==> src/rtl/nto1_mbit_arb_mux_if.sv <==
// ============================================================================
// Module   : nto1_mbit_arb_mux_if
// Brief    : Handshake bundle for the N-to-1 arbitrated stream multiplexer.
// Revision : 1.0 - initial release
// ============================================================================
`default_nettype none

interface nto1_mbit_arb_mux_if #(
    parameter int N = 16,
    parameter int M = 32
);
    localparam int c_CW = $clog2(N);

    logic [N*M-1:0]  in_data;
    logic [N-1:0]    in_valid;
    logic [N-1:0]    in_last;
    logic [N-1:0]    in_ready;
    logic [M-1:0]    out_data;
    logic            out_valid;
    logic            out_last;
    logic [c_CW-1:0] out_chan;
    logic            out_ready;
    logic            locked;

    modport master (
        output in_data, in_valid, in_last, out_ready,
        input  in_ready, out_data, out_valid, out_last, out_chan, locked
    );

    modport slave (
        input  in_data, in_valid, in_last, out_ready,
        output in_ready, out_data, out_valid, out_last, out_chan, locked
    );
endinterface

`default_nettype wire

==> src/rtl/nto1_mbit_arb_mux.sv <==
// ============================================================================
// Module   : nto1_mbit_arb_mux
// Brief    : N-to-1 M-bit stream mux with internal RR/fixed-priority arbiter,
//            optional packet lock, and one registered output stage.
// Revision : 1.0 - initial release
// ============================================================================
`default_nettype none

module nto1_mbit_arb_mux #(
    parameter int N            = 16,
    parameter int M            = 32,
    parameter int MODE         = 0,
    parameter int LOCK_ON_LAST = 1
) (
    input  wire logic             clk,
    input  wire logic             rst_n,
    nto1_mbit_arb_mux_if.slave    bus
);
    localparam int               c_CW     = $clog2(N);
    localparam logic [c_CW:0]    c_N_EXT  = (c_CW+1)'(N);
    localparam logic [c_CW-1:0]  c_LAST_CH = c_CW'(N-1);
    localparam logic [0:0]       c_IDLE   = 1'b0;
    localparam logic [0:0]       c_LOCKED = 1'b1;

    logic [0:0]      r_state;
    logic [c_CW-1:0] r_lock_chan;
    logic [c_CW-1:0] r_ptr;
    logic            r_out_valid;
    logic [M-1:0]    r_out_data;
    logic            r_out_last;
    logic [c_CW-1:0] r_out_chan;

    logic [N-1:0]    w_rot;
    logic [c_CW-1:0] w_off;
    logic [c_CW:0]   w_sum;
    logic [c_CW-1:0] w_grant;
    logic            w_grant_valid;
    logic            w_load;
    logic            w_xfer;
    logic [M-1:0]    w_gdata;
    logic            w_glast;
    logic [N-1:0]    w_in_ready;

    assign w_load = !r_out_valid || bus.out_ready;

    // Round-robin: rotate valids so ptr sits at bit 0, take the first set bit,
    // then map the offset back to an absolute channel index.
    always_comb begin
        w_rot = N'({bus.in_valid, bus.in_valid} >> r_ptr);
        w_off = '0;
        for (int k = N-1; k >= 0; k--) begin
            if (w_rot[k]) w_off = c_CW'(k);
        end
        w_sum = {1'b0, r_ptr} + {1'b0, w_off};
        if (w_sum >= c_N_EXT) w_sum = w_sum - c_N_EXT;
    end

    always_comb begin
        w_grant       = '0;
        w_grant_valid = 1'b0;
        if (r_state == c_LOCKED) begin
            w_grant       = r_lock_chan;
            w_grant_valid = bus.in_valid[r_lock_chan];
        end else if (MODE == 1) begin
            for (int i = N-1; i >= 0; i--) begin
                if (bus.in_valid[i]) w_grant = c_CW'(i);
            end
            w_grant_valid = |bus.in_valid;
        end else begin
            w_grant       = w_sum[c_CW-1:0];
            w_grant_valid = |bus.in_valid;
        end
    end

    assign w_xfer  = rst_n && w_load && w_grant_valid;
    assign w_glast = bus.in_last[w_grant];

    always_comb begin
        w_gdata    = '0;
        w_in_ready = '0;
        for (int i = 0; i < N; i++) begin
            if (w_grant == c_CW'(i)) begin
                w_gdata       = bus.in_data[i*M +: M];
                w_in_ready[i] = w_xfer;
            end
        end
    end

    always_ff @(posedge clk) begin
        if (!rst_n) begin
            r_out_valid <= 1'b0;
            r_out_data  <= '0;
            r_out_last  <= 1'b0;
            r_out_chan  <= '0;
            r_state     <= c_IDLE;
            r_lock_chan <= '0;
            r_ptr       <= '0;
        end else begin
            if (w_xfer) begin
                r_out_valid <= 1'b1;
                r_out_data  <= w_gdata;
                r_out_last  <= w_glast;
                r_out_chan  <= w_grant;
            end else if (bus.out_ready) begin
                r_out_valid <= 1'b0;
            end

            if (w_xfer && LOCK_ON_LAST != 0) begin
                if (r_state == c_IDLE) begin
                    if (!w_glast) begin
                        r_state     <= c_LOCKED;
                        r_lock_chan <= w_grant;
                    end
                end else if (w_glast) begin
                    r_state <= c_IDLE;
                end
            end

            // Pointer only advances when arbitration actually ends.
            if (w_xfer && (w_glast || LOCK_ON_LAST == 0)) begin
                if (w_grant == c_LAST_CH) r_ptr <= '0;
                else                      r_ptr <= w_grant + 1'b1;
            end
        end
    end

    assign bus.in_ready  = w_in_ready;
    assign bus.out_valid = r_out_valid;
    assign bus.out_data  = r_out_data;
    assign bus.out_last  = r_out_last;
    assign bus.out_chan  = r_out_chan;
    assign bus.locked    = (r_state == c_LOCKED);

endmodule

`default_nettype wire

==> src/flat_wrapper.sv <==
// flat-port wrapper written by rule: the top's interface ports become plain ports
module nto1_mbit_arb_mux_flat 
#(
    parameter int N            = 16,
    parameter int M            = 32,
    parameter int MODE         = 0,
    parameter int LOCK_ON_LAST = 1
)
  (clk, rst_n, bus_in_data, bus_in_valid, bus_in_last, bus_out_ready, bus_in_ready, bus_out_data, bus_out_valid, bus_out_last, bus_out_chan, bus_locked);
  nto1_mbit_arb_mux_if #(.N(N), .M(M)) bus_i ();
  input  wire logic clk;
  input  wire logic rst_n;
  input wire logic [$bits(bus_i.in_data)-1:0] bus_in_data;
  input wire logic [$bits(bus_i.in_valid)-1:0] bus_in_valid;
  input wire logic [$bits(bus_i.in_last)-1:0] bus_in_last;
  input wire logic [$bits(bus_i.out_ready)-1:0] bus_out_ready;
  output wire logic [$bits(bus_i.in_ready)-1:0] bus_in_ready;
  output wire logic [$bits(bus_i.out_data)-1:0] bus_out_data;
  output wire logic [$bits(bus_i.out_valid)-1:0] bus_out_valid;
  output wire logic [$bits(bus_i.out_last)-1:0] bus_out_last;
  output wire logic [$bits(bus_i.out_chan)-1:0] bus_out_chan;
  output wire logic [$bits(bus_i.locked)-1:0] bus_locked;
  assign bus_i.in_data = bus_in_data;
  assign bus_i.in_valid = bus_in_valid;
  assign bus_i.in_last = bus_in_last;
  assign bus_i.out_ready = bus_out_ready;
  assign bus_in_ready = bus_i.in_ready;
  assign bus_out_data = bus_i.out_data;
  assign bus_out_valid = bus_i.out_valid;
  assign bus_out_last = bus_i.out_last;
  assign bus_out_chan = bus_i.out_chan;
  assign bus_locked = bus_i.locked;
  nto1_mbit_arb_mux #(.N(N), .M(M), .MODE(MODE), .LOCK_ON_LAST(LOCK_ON_LAST)) u_core (.clk(clk), .rst_n(rst_n), .bus(bus_i));
endmodule
==> config.mk <==
export PLATFORM = ihp-sg13g2
export DESIGN_NAME = nto1_mbit_arb_mux_flat
export DESIGN_NICKNAME = d
export VERILOG_FILES = /design/src/rtl/nto1_mbit_arb_mux_if.sv /design/src/rtl/nto1_mbit_arb_mux.sv /design/src/flat_wrapper.sv
export SDC_FILE = /design/constraint.sdc
export NUM_CORES = 1
export LEC_CHECK = 0
export BUFFER_PORTS_ARGS = -buffer_cell sg13g2_buf_2
export CAP_MARGIN = 15
export CORE_MARGIN = 22
export CORE_UTILIZATION = 46
export CTS_BUF_LIST = sg13g2_buf_8
export DETAILED_ROUTE_END_ITERATION = 8
export GPL_ROUTABILITY_DRIVEN = 1
export HOLD_SLACK_MARGIN = 0.15
export PLACE_DENSITY_LB_ADDON = 0.12
export SKIP_CTS_REPAIR_TIMING = 1
export SLEW_MARGIN = 20
export SYNTH_ARGS = -nofsm -noshare
export SYNTH_HDL_FRONTEND = slang
export SYNTH_SLANG_ARGS = --single-unit
export TNS_END_PERCENT = 10
==> constraint.sdc <==
create_clock -name clk -period 3.89 [get_ports clk]
set_input_delay 0.5835 -clock clk [delete_from_list [all_inputs] [get_ports clk]]
set_output_delay 0.5835 -clock clk [all_outputs]
set_load 0.02 [all_outputs]
After elaboration in Yosys (flattened, before gate mapping)
Index checks and enable logic that the tools add are counted.
- shift operators: 1
- mux-type cells: 59
- div/mod/pow operators: 0
- order comparisons: 3
- bitwise gates (word level): 2
- add/sub/neg operators: 3
- reductions and logical operators: 9
- equal/unequal tests: 15
- multipliers: 0
- operators by type and width (operator ; number):
    32-bit 2-to-1 mux ; 16
    4-bit 2-to-1 mux ; 19
    4-bit == test (second input constant) ; 8
    32-bit by 4-bit right shift with 16-bit output ; 1
    1-bit 2-to-1 mux ; 22
    4-bit by 3-bit == test with 1-bit output (second input constant) ; 4
    16-bit OR reduction ; 1
    4-bit by 5-bit less-than comparator with 1-bit output (second input constant) ; 2
    1-bit binary-select mux with 4-bit select ; 2
    4-bit by 2-bit == test with 1-bit output (second input constant) ; 2
    4-bit by 4-bit adder with 5-bit output ; 1
    5-bit >= comparator (second input constant) ; 1
    4-bit by 1-bit adder with 4-bit output (second input constant) ; 1
    4-bit by 1-bit == test with 1-bit output (second input constant) ; 1
    4-bit zero test ; 1
    4-bit by 1-bit subtractor with 4-bit output (second input constant) ; 1
    1-bit logical AND ; 3
    3-bit AND reduction ; 1
    1-bit inverter ; 2
    2-bit nonzero test ; 1
    1-bit zero test ; 1
    1-bit logical OR ; 1
- bits in registers: 47
- latch bits: 0
- ROM bits: 0
- logic and storage cells: 99
- memory bits (writable): 0
- bits of input ports: 547
- memories kept: 0

Logic depth before layout (Yosys ltp)
Gate-level depths: netlist of the first run.
- depth after elaboration: 38
- mapped depth: 22

Worst setup path after synthesis of the first run
OpenSTA, ideal clock, no wires.
- path kind: in2out
- start point: input port bus_in_valid[2]
- end point: output port bus_in_ready[10]
- path buffers: 5
- slack: 0.438 ns
- arrival: 2.869 ns
- cell stages on the path: 17
- cell sequence: buf_1 mux2_1 a221oi_1 nand2_2 a22oi_1 nand4_1 a221oi_1 or4_1 buf_2 nand3_1 a221oi_1 a21o_2 buf_8 buf_16 nand2_1 buf_4 nor2b_1
- word-level cells in the longest chain between the ends: 23
- elaborated cells on any way between the ends: 29
- those cells by class: add/sub: 2; order compare: 1; eq/ne: 1; shift: 1; mux: 22; reduce/logical: 2
- RTL lines (element ; RTL line ; source):
    start, declared ; flat_wrapper.sv:14 ; input wire logic [$bits(bus_i.in_valid)-1:0] bus_in_valid;
    32-bit by 4-bit right shift with 16-bit output ; nto1_mbit_arb_mux.sv:49 ; w_rot = N'({bus.in_valid, bus.in_valid} >> r_ptr);
    4-bit 2-to-1 mux (16 in series) ; nto1_mbit_arb_mux.sv:52 ; if (w_rot[k]) w_off = c_CW'(k);
    4-bit by 4-bit adder with 5-bit output ; nto1_mbit_arb_mux.sv:54 ; w_sum = {1'b0, r_ptr} + {1'b0, w_off};
    4-bit by 1-bit subtractor with 4-bit output / 5-bit >= comparator (equally long branches) ; nto1_mbit_arb_mux.sv:55 ; if (w_sum >= c_N_EXT) w_sum = w_sum - c_N_EXT;
    4-bit 2-to-1 mux ; nto1_mbit_arb_mux.sv:55 ;
    4-bit 2-to-1 mux ; nto1_mbit_arb_mux.sv:61 ; if (r_state == c_LOCKED) begin
    4-bit == test ; nto1_mbit_arb_mux.sv:82 ; if (w_grant == c_CW'(i)) begin
    1-bit 2-to-1 mux * ; nto1_mbit_arb_mux.sv:82 ;
    end, declared ; flat_wrapper.sv:17 ; output wire logic [$bits(bus_i.in_ready)-1:0] bus_in_ready;
Every way passes the cells marked *; elsewhere a longest branch is shown, timed or not. The select of a mux whose other input is x is not followed.

Worst setup path in the final report of the first run
- start point: input port bus_in_valid[5]
- end point: output port bus_in_ready[15]
The elaborated chain is that of the path after synthesis.

==> impl_results.rst, run 1 <==
.. list-table::
   :header-rows: 1

   * - Metric
     - Value
   * - TritonCTS clock tree
     - done
   * - Sort of element at the start of the critical path
     - input pin
   * - Die Height
     - 218 µm
   * - Half-perimeter wire length after placement
     - about 66000 µm
   * - Most frequent cells in the layout
     - sg13g2_buf_2 (631), sg13g2_a22oi_1 (163), sg13g2_buf_1 (141)
   * - Via count of the first global-routing pass
     - 12192
   * - Root Driver
     - sg13g2_buf_8
   * - Aggregate routed wire length
     - roughly 75000 µm
   * - Pin count of the biggest net entering global routing
     - 9
   * - F_max
     - between 200 and 300 MHz
   * - Post-synthesis sequential area ratio
     - 0.165
   * - Yosys warning count
     - 1
   * - Vias per std cell
     - about 7
   * - Reported leakage power
     - between 700 and 800 nW
   * - Clock buffer count from CTS
     - 9
   * - Final critical-path required period
     - 3810 ps
   * - Gate count of the mapped netlist
     - about 1100
   * - Final Instance Area
     - ~0.020 mm²
   * - Placed Area
     - 0.0197 mm²
   * - Fin cells
     - between 1500 and 2000
   * - Critical path startpoint
     - bus_in_valid[5]
   * - Number of antenna diodes
     - 0
   * - Post-route setup slack
     - 77.5 ps
   * - Number of clock sinks seen by CTS
     - 47
   * - Hold Worst Slack
     - between 300 and 400 ps
   * - GR Overflow Total
     - 0
   * - Power per Cell Area
     - ~270 mW/mm²
   * - Fin nets
     - roughly 2300
   * - Drc violations
     - 0
   * - Fraction of layout instances using a drive strength above 1
     - 0.375
   * - RSZ-0062 raised after global routing
     - true
   * - Final TNS setup
     - 0 ps
   * - Average wire length per cell after detail routing
     - ~42 µm
   * - X dimension of the die
     - between 200 and 250 µm
   * - Crit path max-delay cell type
     - sg13g2_mux4_1
   * - Metal4 wire length
     - 7260 µm
   * - Io pins
     - 602
   * - Pre-CTS setup slack
     - between 60 and 70 ps
   * - Clock-pin transition on the worst setup and hold timing paths
     - approximately 30 ps
   * - Placed Cells incl. Taps
     - approximately 1800
   * - Clock Tree Buf Depth
     - 2
   * - Actual slew at the worst max-slew pin
     - around 480 ps
   * - Arrival time of data at the critical path endpoint
     - around 3200 ps
   * - Initial antenna violation count
     - 0
   * - Critical Path Most Common Cell
     - sg13g2_buf_2
   * - Max-slew violation total from the final report
     - 0
   * - Post-synthesis cell area
     - around 0.014 mm²
   * - Weighted congestion at the end of routability-driven global placement
     - just under 0.8
   * - Iteration count of the initial detailed-routing pass
     - 5
   * - Initial core utilization
     - 0.473
   * - Share of the clock period used by the worst path after layout
     - 0.980
   * - Endpoint kind of the worst setup timing path
     - primary output
   * - Multi-input combinational cell area
     - about 0.01 mm²
   * - Count of vias placed by the detailed router
     - ~13000
   * - Library cells used by synthesis
     - 38
   * - Mean instance size in the synthesized netlist
     - approximately 13 µm²
   * - Reg-to-reg startpoint
     - u_core.r_ptr[1]
   * - Number of tapcells
     - 0
   * - Detail Route Metal3 WL
     - 35600 µm
   * - GRT Util Overall
     - 0.200
   * - DRT Metal2 WL
     - 32400 µm
   * - Outcome
     - finished clean
   * - Core Util, Final
     - 0.678
   * - Max-fanout violation count
     - 0
   * - Startpoint of the most critical hold path
     - u_core.bus.out_last
   * - Reg area
     - ~0.0023 mm²
   * - Total of flip-flops plus latches after synthesis
     - 47
   * - Area Growth Syn to Fin
     - 43.4%
   * - Max H-tree Level
     - 3
   * - Hold Vio Cnt, Final
     - 0
   * - Most frequent standard cell in the layout excluding fill and tap cells
     - sg13g2_buf_2
   * - Final worst clock skew
     - just over 6 ps
   * - Required time of the critical path
     - ~3300 ps
   * - Critical-path maximum fanout
     - 8
   * - Type of the worst setup path
     - input pin to primary output
   * - Max-Slew Margin vs Limit
     - 0.811
   * - Row cnt
     - 45
   * - Total Power Consumption
     - approximately 5.4 mW
   * - Endpoints failing setup
     - 0
   * - Worst-case vdd ir drop
     - between 9000 and 10000 µV
   * - Cell Chain, Critical Path
     - buf_2 > mux2_1 > mux4_1 > nor4_2 > a22oi_1 > buf_2 > buf_1 > nor4_1 > a221oi_1 > or2_1 > a21oi_2 > a21o_1 > buf_1 > nand2b_1 > nor2_1 > buf_2
   * - Type of the most critical hold path
     - flop to flop
   * - Highest Signal Layer
     - Metal5
   * - I/O Buffers
     - about 600
   * - Core outline area
     - roughly 0.03 mm²
   * - Count of filler cells inserted in the layout
     - roughly 1700
   * - DRT iter0 DRCs
     - between 1000 and 1500
   * - Full die area
     - 0.0477 mm²
   * - Number of maximum-capacitance violations
     - 0
   * - Slowest stage delay, CP
     - around 280 ps
   * - First-pass GRT wire length
     - roughly 100000 µm
   * - Clock latency at the later pin of the worst-skew pair
     - ~180 ps
   * - ANT nets after route
     - 0
[report_power, final]
group	switching [mW]	total (mW)	internal (mW)
clock	0.129	0.301	0.171
sequential	0.111	1.03	0.919
combinational	2.46	4.06	1.60
total	2.70	5.39	2.69
[synthesized netlist by cell type, drive strengths merged]
cell type    n  area share
a22oi      163        0.13
a21oi       74       0.050
nand3b       2      0.0018
xnor2        4      0.0042
a221oi      55       0.057
and4         5      0.0052
inv         16      0.0062
and2        44       0.029
nand4       42       0.033
nor4        15       0.013
nor3        18       0.013
dfrbpq      47        0.16
mux4        28       0.076
nand2b      12      0.0078
or4          3      0.0031
mux2        67       0.087
buf        134       0.099
or2          8      0.0052
nor2b       16       0.011
and3        13       0.012
tiehi        1     0.00052
a21o        21       0.019
nand3       82       0.053
o21ai       74       0.048
nand2       96       0.050
nor2        46       0.024
[worst max-delay path: cells and delay by family]
family	cells	cell delay, ps
AO/OA/AOI/OAI	4	640
buffers and inverters	5	660
multiplexers	2	450
AND/OR/NAND/NOR	5	880
[sequential cells by signal, indices dropped and copies added (netlist names)]
register              cells
u_core.bus.locked         1
u_core.bus.out_chan       4
u_core.bus.out_valid      1
u_core.bus.out_data      32
u_core.r_ptr              4
u_core.bus.out_last       1
u_core.r_lock_chan        4
[cell families (layout without fill, tap and decap cells)]
| family | after synthesis | in the layout | synth area share |
|---|---|---|---|
| other cells | 1 | 47 | 0.000520 |
| simple gates | 402 | 402 | 0.261 |
| xor+xnor | 4 | 4 | 0.00416 |
| compound gates | 387 | 387 | 0.301 |
| flops | 47 | 47 | 0.165 |
| mux | 95 | 95 | 0.164 |
| buf+inv | 150 | 805 | 0.105 |
[layout make-up]
cell class / count / share of cell area
tie: 47 / 0.0170
clock buffer: 9 / 0.0106
clock inverter: 1 / 0.000272
inverter: 16 / 0.00435
multi-input combinational: 888 / 0.510
sequential: 47 / 0.115
timing repair buffer: 779 / 0.343
[routing by layer]
| layer | vias up | global-route usage |
|---|---|---|
| Metal3 | 945 | 0.340 |
| Metal1 | 5613 | - |
| Metal4 | 31 | 0.0219 |
| Metal5 | - | 0 |
| Metal2 | 5966 | 0.454 |
[path summary, 6_finish.rpt]
check                                               to  slack (ps)  depth (start not counted)
worst min-delay path               u_core.bus.out_last         320                          2
worst max-delay path                  bus_in_ready[15]          80                         16
worst min register to register     u_core.bus.out_last         320                          2
worst max register to register  u_core.bus.out_data[2]         190                         22
Power figures use the tool's default switching activity.
==> run 2: changes to the inputs <==
==> constraint.sdc (replaced) <==
create_clock -name clk -period 3.89 [get_ports clk]
set_input_delay 0.5835 -clock clk [delete_from_list [all_inputs] [get_ports clk]]
set_output_delay 0.5835 -clock clk [all_outputs]
set_load 0.005 [all_outputs]
==> impl_results.rst, run 2 (synthesis results as in run 1) <==
.. list-table::
   :header-rows: 1

   * - Metric
     - Value
   * - Outcome
     - finished clean
   * - Max H-tree Level
     - 3
   * - Clock buffer count from CTS
     - 9
   * - Max-slew violation total from the final report
     - 0
   * - Average wire length per cell after detail routing
     - ~42 µm
   * - Detail Route Metal3 WL
     - about 35000 µm
   * - Die Height
     - ~220 µm
   * - Vias per std cell
     - approximately 7.0
   * - TritonCTS clock tree
     - done
   * - Fraction of layout instances using a drive strength above 1
     - 0.369
   * - Initial core utilization
     - 0.473
   * - Power share of the combinational group
     - 0.744
   * - Reported leakage power
     - 711 nW
   * - Fraction of power consumed by sequential logic
     - 0.197
   * - Pre-CTS setup slack
     - ~91 ps
   * - Switching Fraction
     - 0.489
   * - Drc violations
     - 0
   * - Net switching power of the design
     - around 2.5 mW
   * - Actual slew at the worst max-slew pin
     - between 300 and 400 ps
   * - DRT Metal2 WL
     - around 32000 µm
   * - Final critical-path required period
     - 3700 ps
   * - Share of the clock period used by the worst path after layout
     - 0.952
   * - Worst-case vdd ir drop
     - between 5000 and 6000 µV
   * - Internal Dissipation
     - between 2 and 3 mW
   * - Initial antenna violation count
     - 0
   * - Full die area
     - ~0.048 mm²
   * - Fin nets
     - approximately 2300
   * - First-pass GRT wire length
     - around 100000 µm
   * - Most frequent standard cell in the layout excluding fill and tap cells
     - sg13g2_buf_2
   * - Io pins
     - 602
   * - X dimension of the die
     - ~220 µm
   * - Path depth of the worst reg2reg path
     - 19
   * - F_max
     - about 270 MHz
   * - Clock group share of total power
     - 0.059
   * - Metal4 global-route usage
     - 0.0161
   * - Via count of the first global-routing pass
     - approximately 12000
   * - Final worst clock skew
     - a little over 5 ps
   * - Required time of the critical path
     - about 3300 ps
   * - Reg-to-reg startpoint
     - u_core.r_ptr[1]
   * - Type of the most critical hold path
     - flop to flop
   * - Area Growth Syn to Fin
     - 42.7%
   * - Metal4 wire length
     - about 6700 µm
   * - RSZ-0062 raised after global routing
     - false
   * - DRT iter0 DRCs
     - roughly 1300
   * - Hold Vio Cnt, Final
     - 0
   * - Sort of element at the start of the critical path
     - flop
   * - Half-perimeter wire length after placement
     - 65600 µm
   * - Core Util, Final
     - 0.675
   * - Post-route setup slack
     - 186 ps
   * - Arrival time of data at the critical path endpoint
     - 3120 ps
   * - Iteration count of the initial detailed-routing pass
     - 5
   * - Power per Cell Area
     - ~260 mW/mm²
   * - Number of tapcells
     - 0
   * - Aggregate routed wire length
     - about 75000 µm
   * - Fin cells
     - between 1500 and 2000
   * - GR Overflow Total
     - 0
   * - Placed Area
     - roughly 0.020 mm²
   * - Endpoint kind of the worst setup timing path
     - primary output
   * - Weighted congestion at the end of routability-driven global placement
     - ~0.76
   * - Row cnt
     - between 40 and 50
   * - Core outline area
     - roughly 0.03 mm²
   * - Endpoints failing setup
     - 0
   * - Pin count of the biggest net entering global routing
     - 9
   * - Number of maximum-capacitance violations
     - 0
   * - Root Driver
     - sg13g2_buf_8
   * - Metal3 global-route usage
     - 0.334
   * - Endpoint of the lowest-slack register-to-register path
     - u_core.bus.out_data[25]
   * - Max-Slew Margin vs Limit
     - 0.863
   * - I/O Buffers
     - between 600 and 700
   * - Number of antenna diodes
     - 0
   * - Clock Tree Buf Depth
     - 2
   * - Clock-pin transition on the worst setup and hold timing paths
     - 30 ps
   * - Placed Cells incl. Taps
     - roughly 1800
   * - Number of flip-flops in the largest register
     - 32
   * - Grt peak-use layer
     - Metal2
   * - Final TNS setup
     - 0 ps
   * - Termination of the worst setup path
     - bus_in_ready[15]
   * - Most frequent cells in the layout
     - sg13g2_buf_2 (624), sg13g2_a22oi_1 (163), sg13g2_buf_1 (143)
   * - ANT nets after route
     - 0
   * - Final Instance Area
     - approximately 0.02 mm²
   * - Critical-path maximum fanout
     - 8
   * - Metal2 Usage GRT
     - 0.455
   * - Clock latency at the later pin of the worst-skew pair
     - about 180 ps
   * - GRT Util Overall
     - 0.198
   * - Count of vias placed by the detailed router
     - 12471
   * - Slack of the worst reg-to-reg path
     - between 200 and 300 ps
   * - Max-fanout violation count
     - 0
   * - Startpoint of the most critical hold path
     - u_core.bus.out_last
   * - Number of clock sinks seen by CTS
     - 47
   * - Type of the worst setup path
     - flop to primary output
   * - Critical path startpoint
     - u_core.r_ptr[1]
-- run 2: changes by cell type in the layout (fill, tap and decap cells not counted), sizes merged --
cell  change
buf       -8
-- run 2: through the flow --
step / total power [mW] / hold slack (ps)
after detailed placement: 4.74 / 302
final: 5.19 / 315
after CTS: 5.06 / 311
after global routing: 5.48 / 333
after global placement: 4.72 / 289
after floorplan: 3.44 / 285
-- run 2: cell type report --
class	count	area, µm²
inverter	16	88.9
clock buffer	9	212
tie	47	341
fill	1656	9610
timing repair buffer	771	6780
sequential	47	2300
clock inverter	1	5.44
multi-input combinational	888	10200
-- run 2: how the worst min path moves through the flow --
stage                        endpoint  slack [ps]  cells after the start
3_3_place_gp      u_core.bus.out_last         290                      2
4_1_cts           u_core.bus.out_last         310                      2
2_1_floorplan     u_core.bus.out_last         280                      2
5_1_grt        u_core.bus.out_chan[2]         330                      2
3_5_place_dp      u_core.bus.out_last         300                      2
6_report          u_core.bus.out_last         320                      2
-- run 2: metal layers --
layer / vias up / share of wire
Metal5: - / 0.0055
Metal4: 37 / 0.090
Metal3: 862 / 0.47
Metal2: 5973 / 0.43
Metal1: 5599 / -
-- run 2: power by group through the flow --
stage	Sequential [mW]	Combinational [mW]	Clock, mW
after floorplan	0.980	2.46	0
after global placement	1.02	3.70	0
after detailed placement	1.03	3.72	0
after CTS	1.02	3.74	0.304
after global routing	1.04	4.12	0.322
final	1.02	3.86	0.304
-- run 2: critical path, cell delays in order, from the launching register on --
cell	delay, ps
sg13g2_dfrbpq_1	270
sg13g2_buf_2	210
sg13g2_mux2_1	220
sg13g2_mux4_1	270
sg13g2_nor4_2	230
sg13g2_a22oi_1	140
sg13g2_buf_4	120
sg13g2_nor4_1	170
sg13g2_a221oi_1	190
sg13g2_or2_1	200
sg13g2_a21oi_2	150
sg13g2_a21o_1	190
sg13g2_buf_1	200
sg13g2_nand2b_1	180
sg13g2_nor2_1	90
sg13g2_buf_2	120
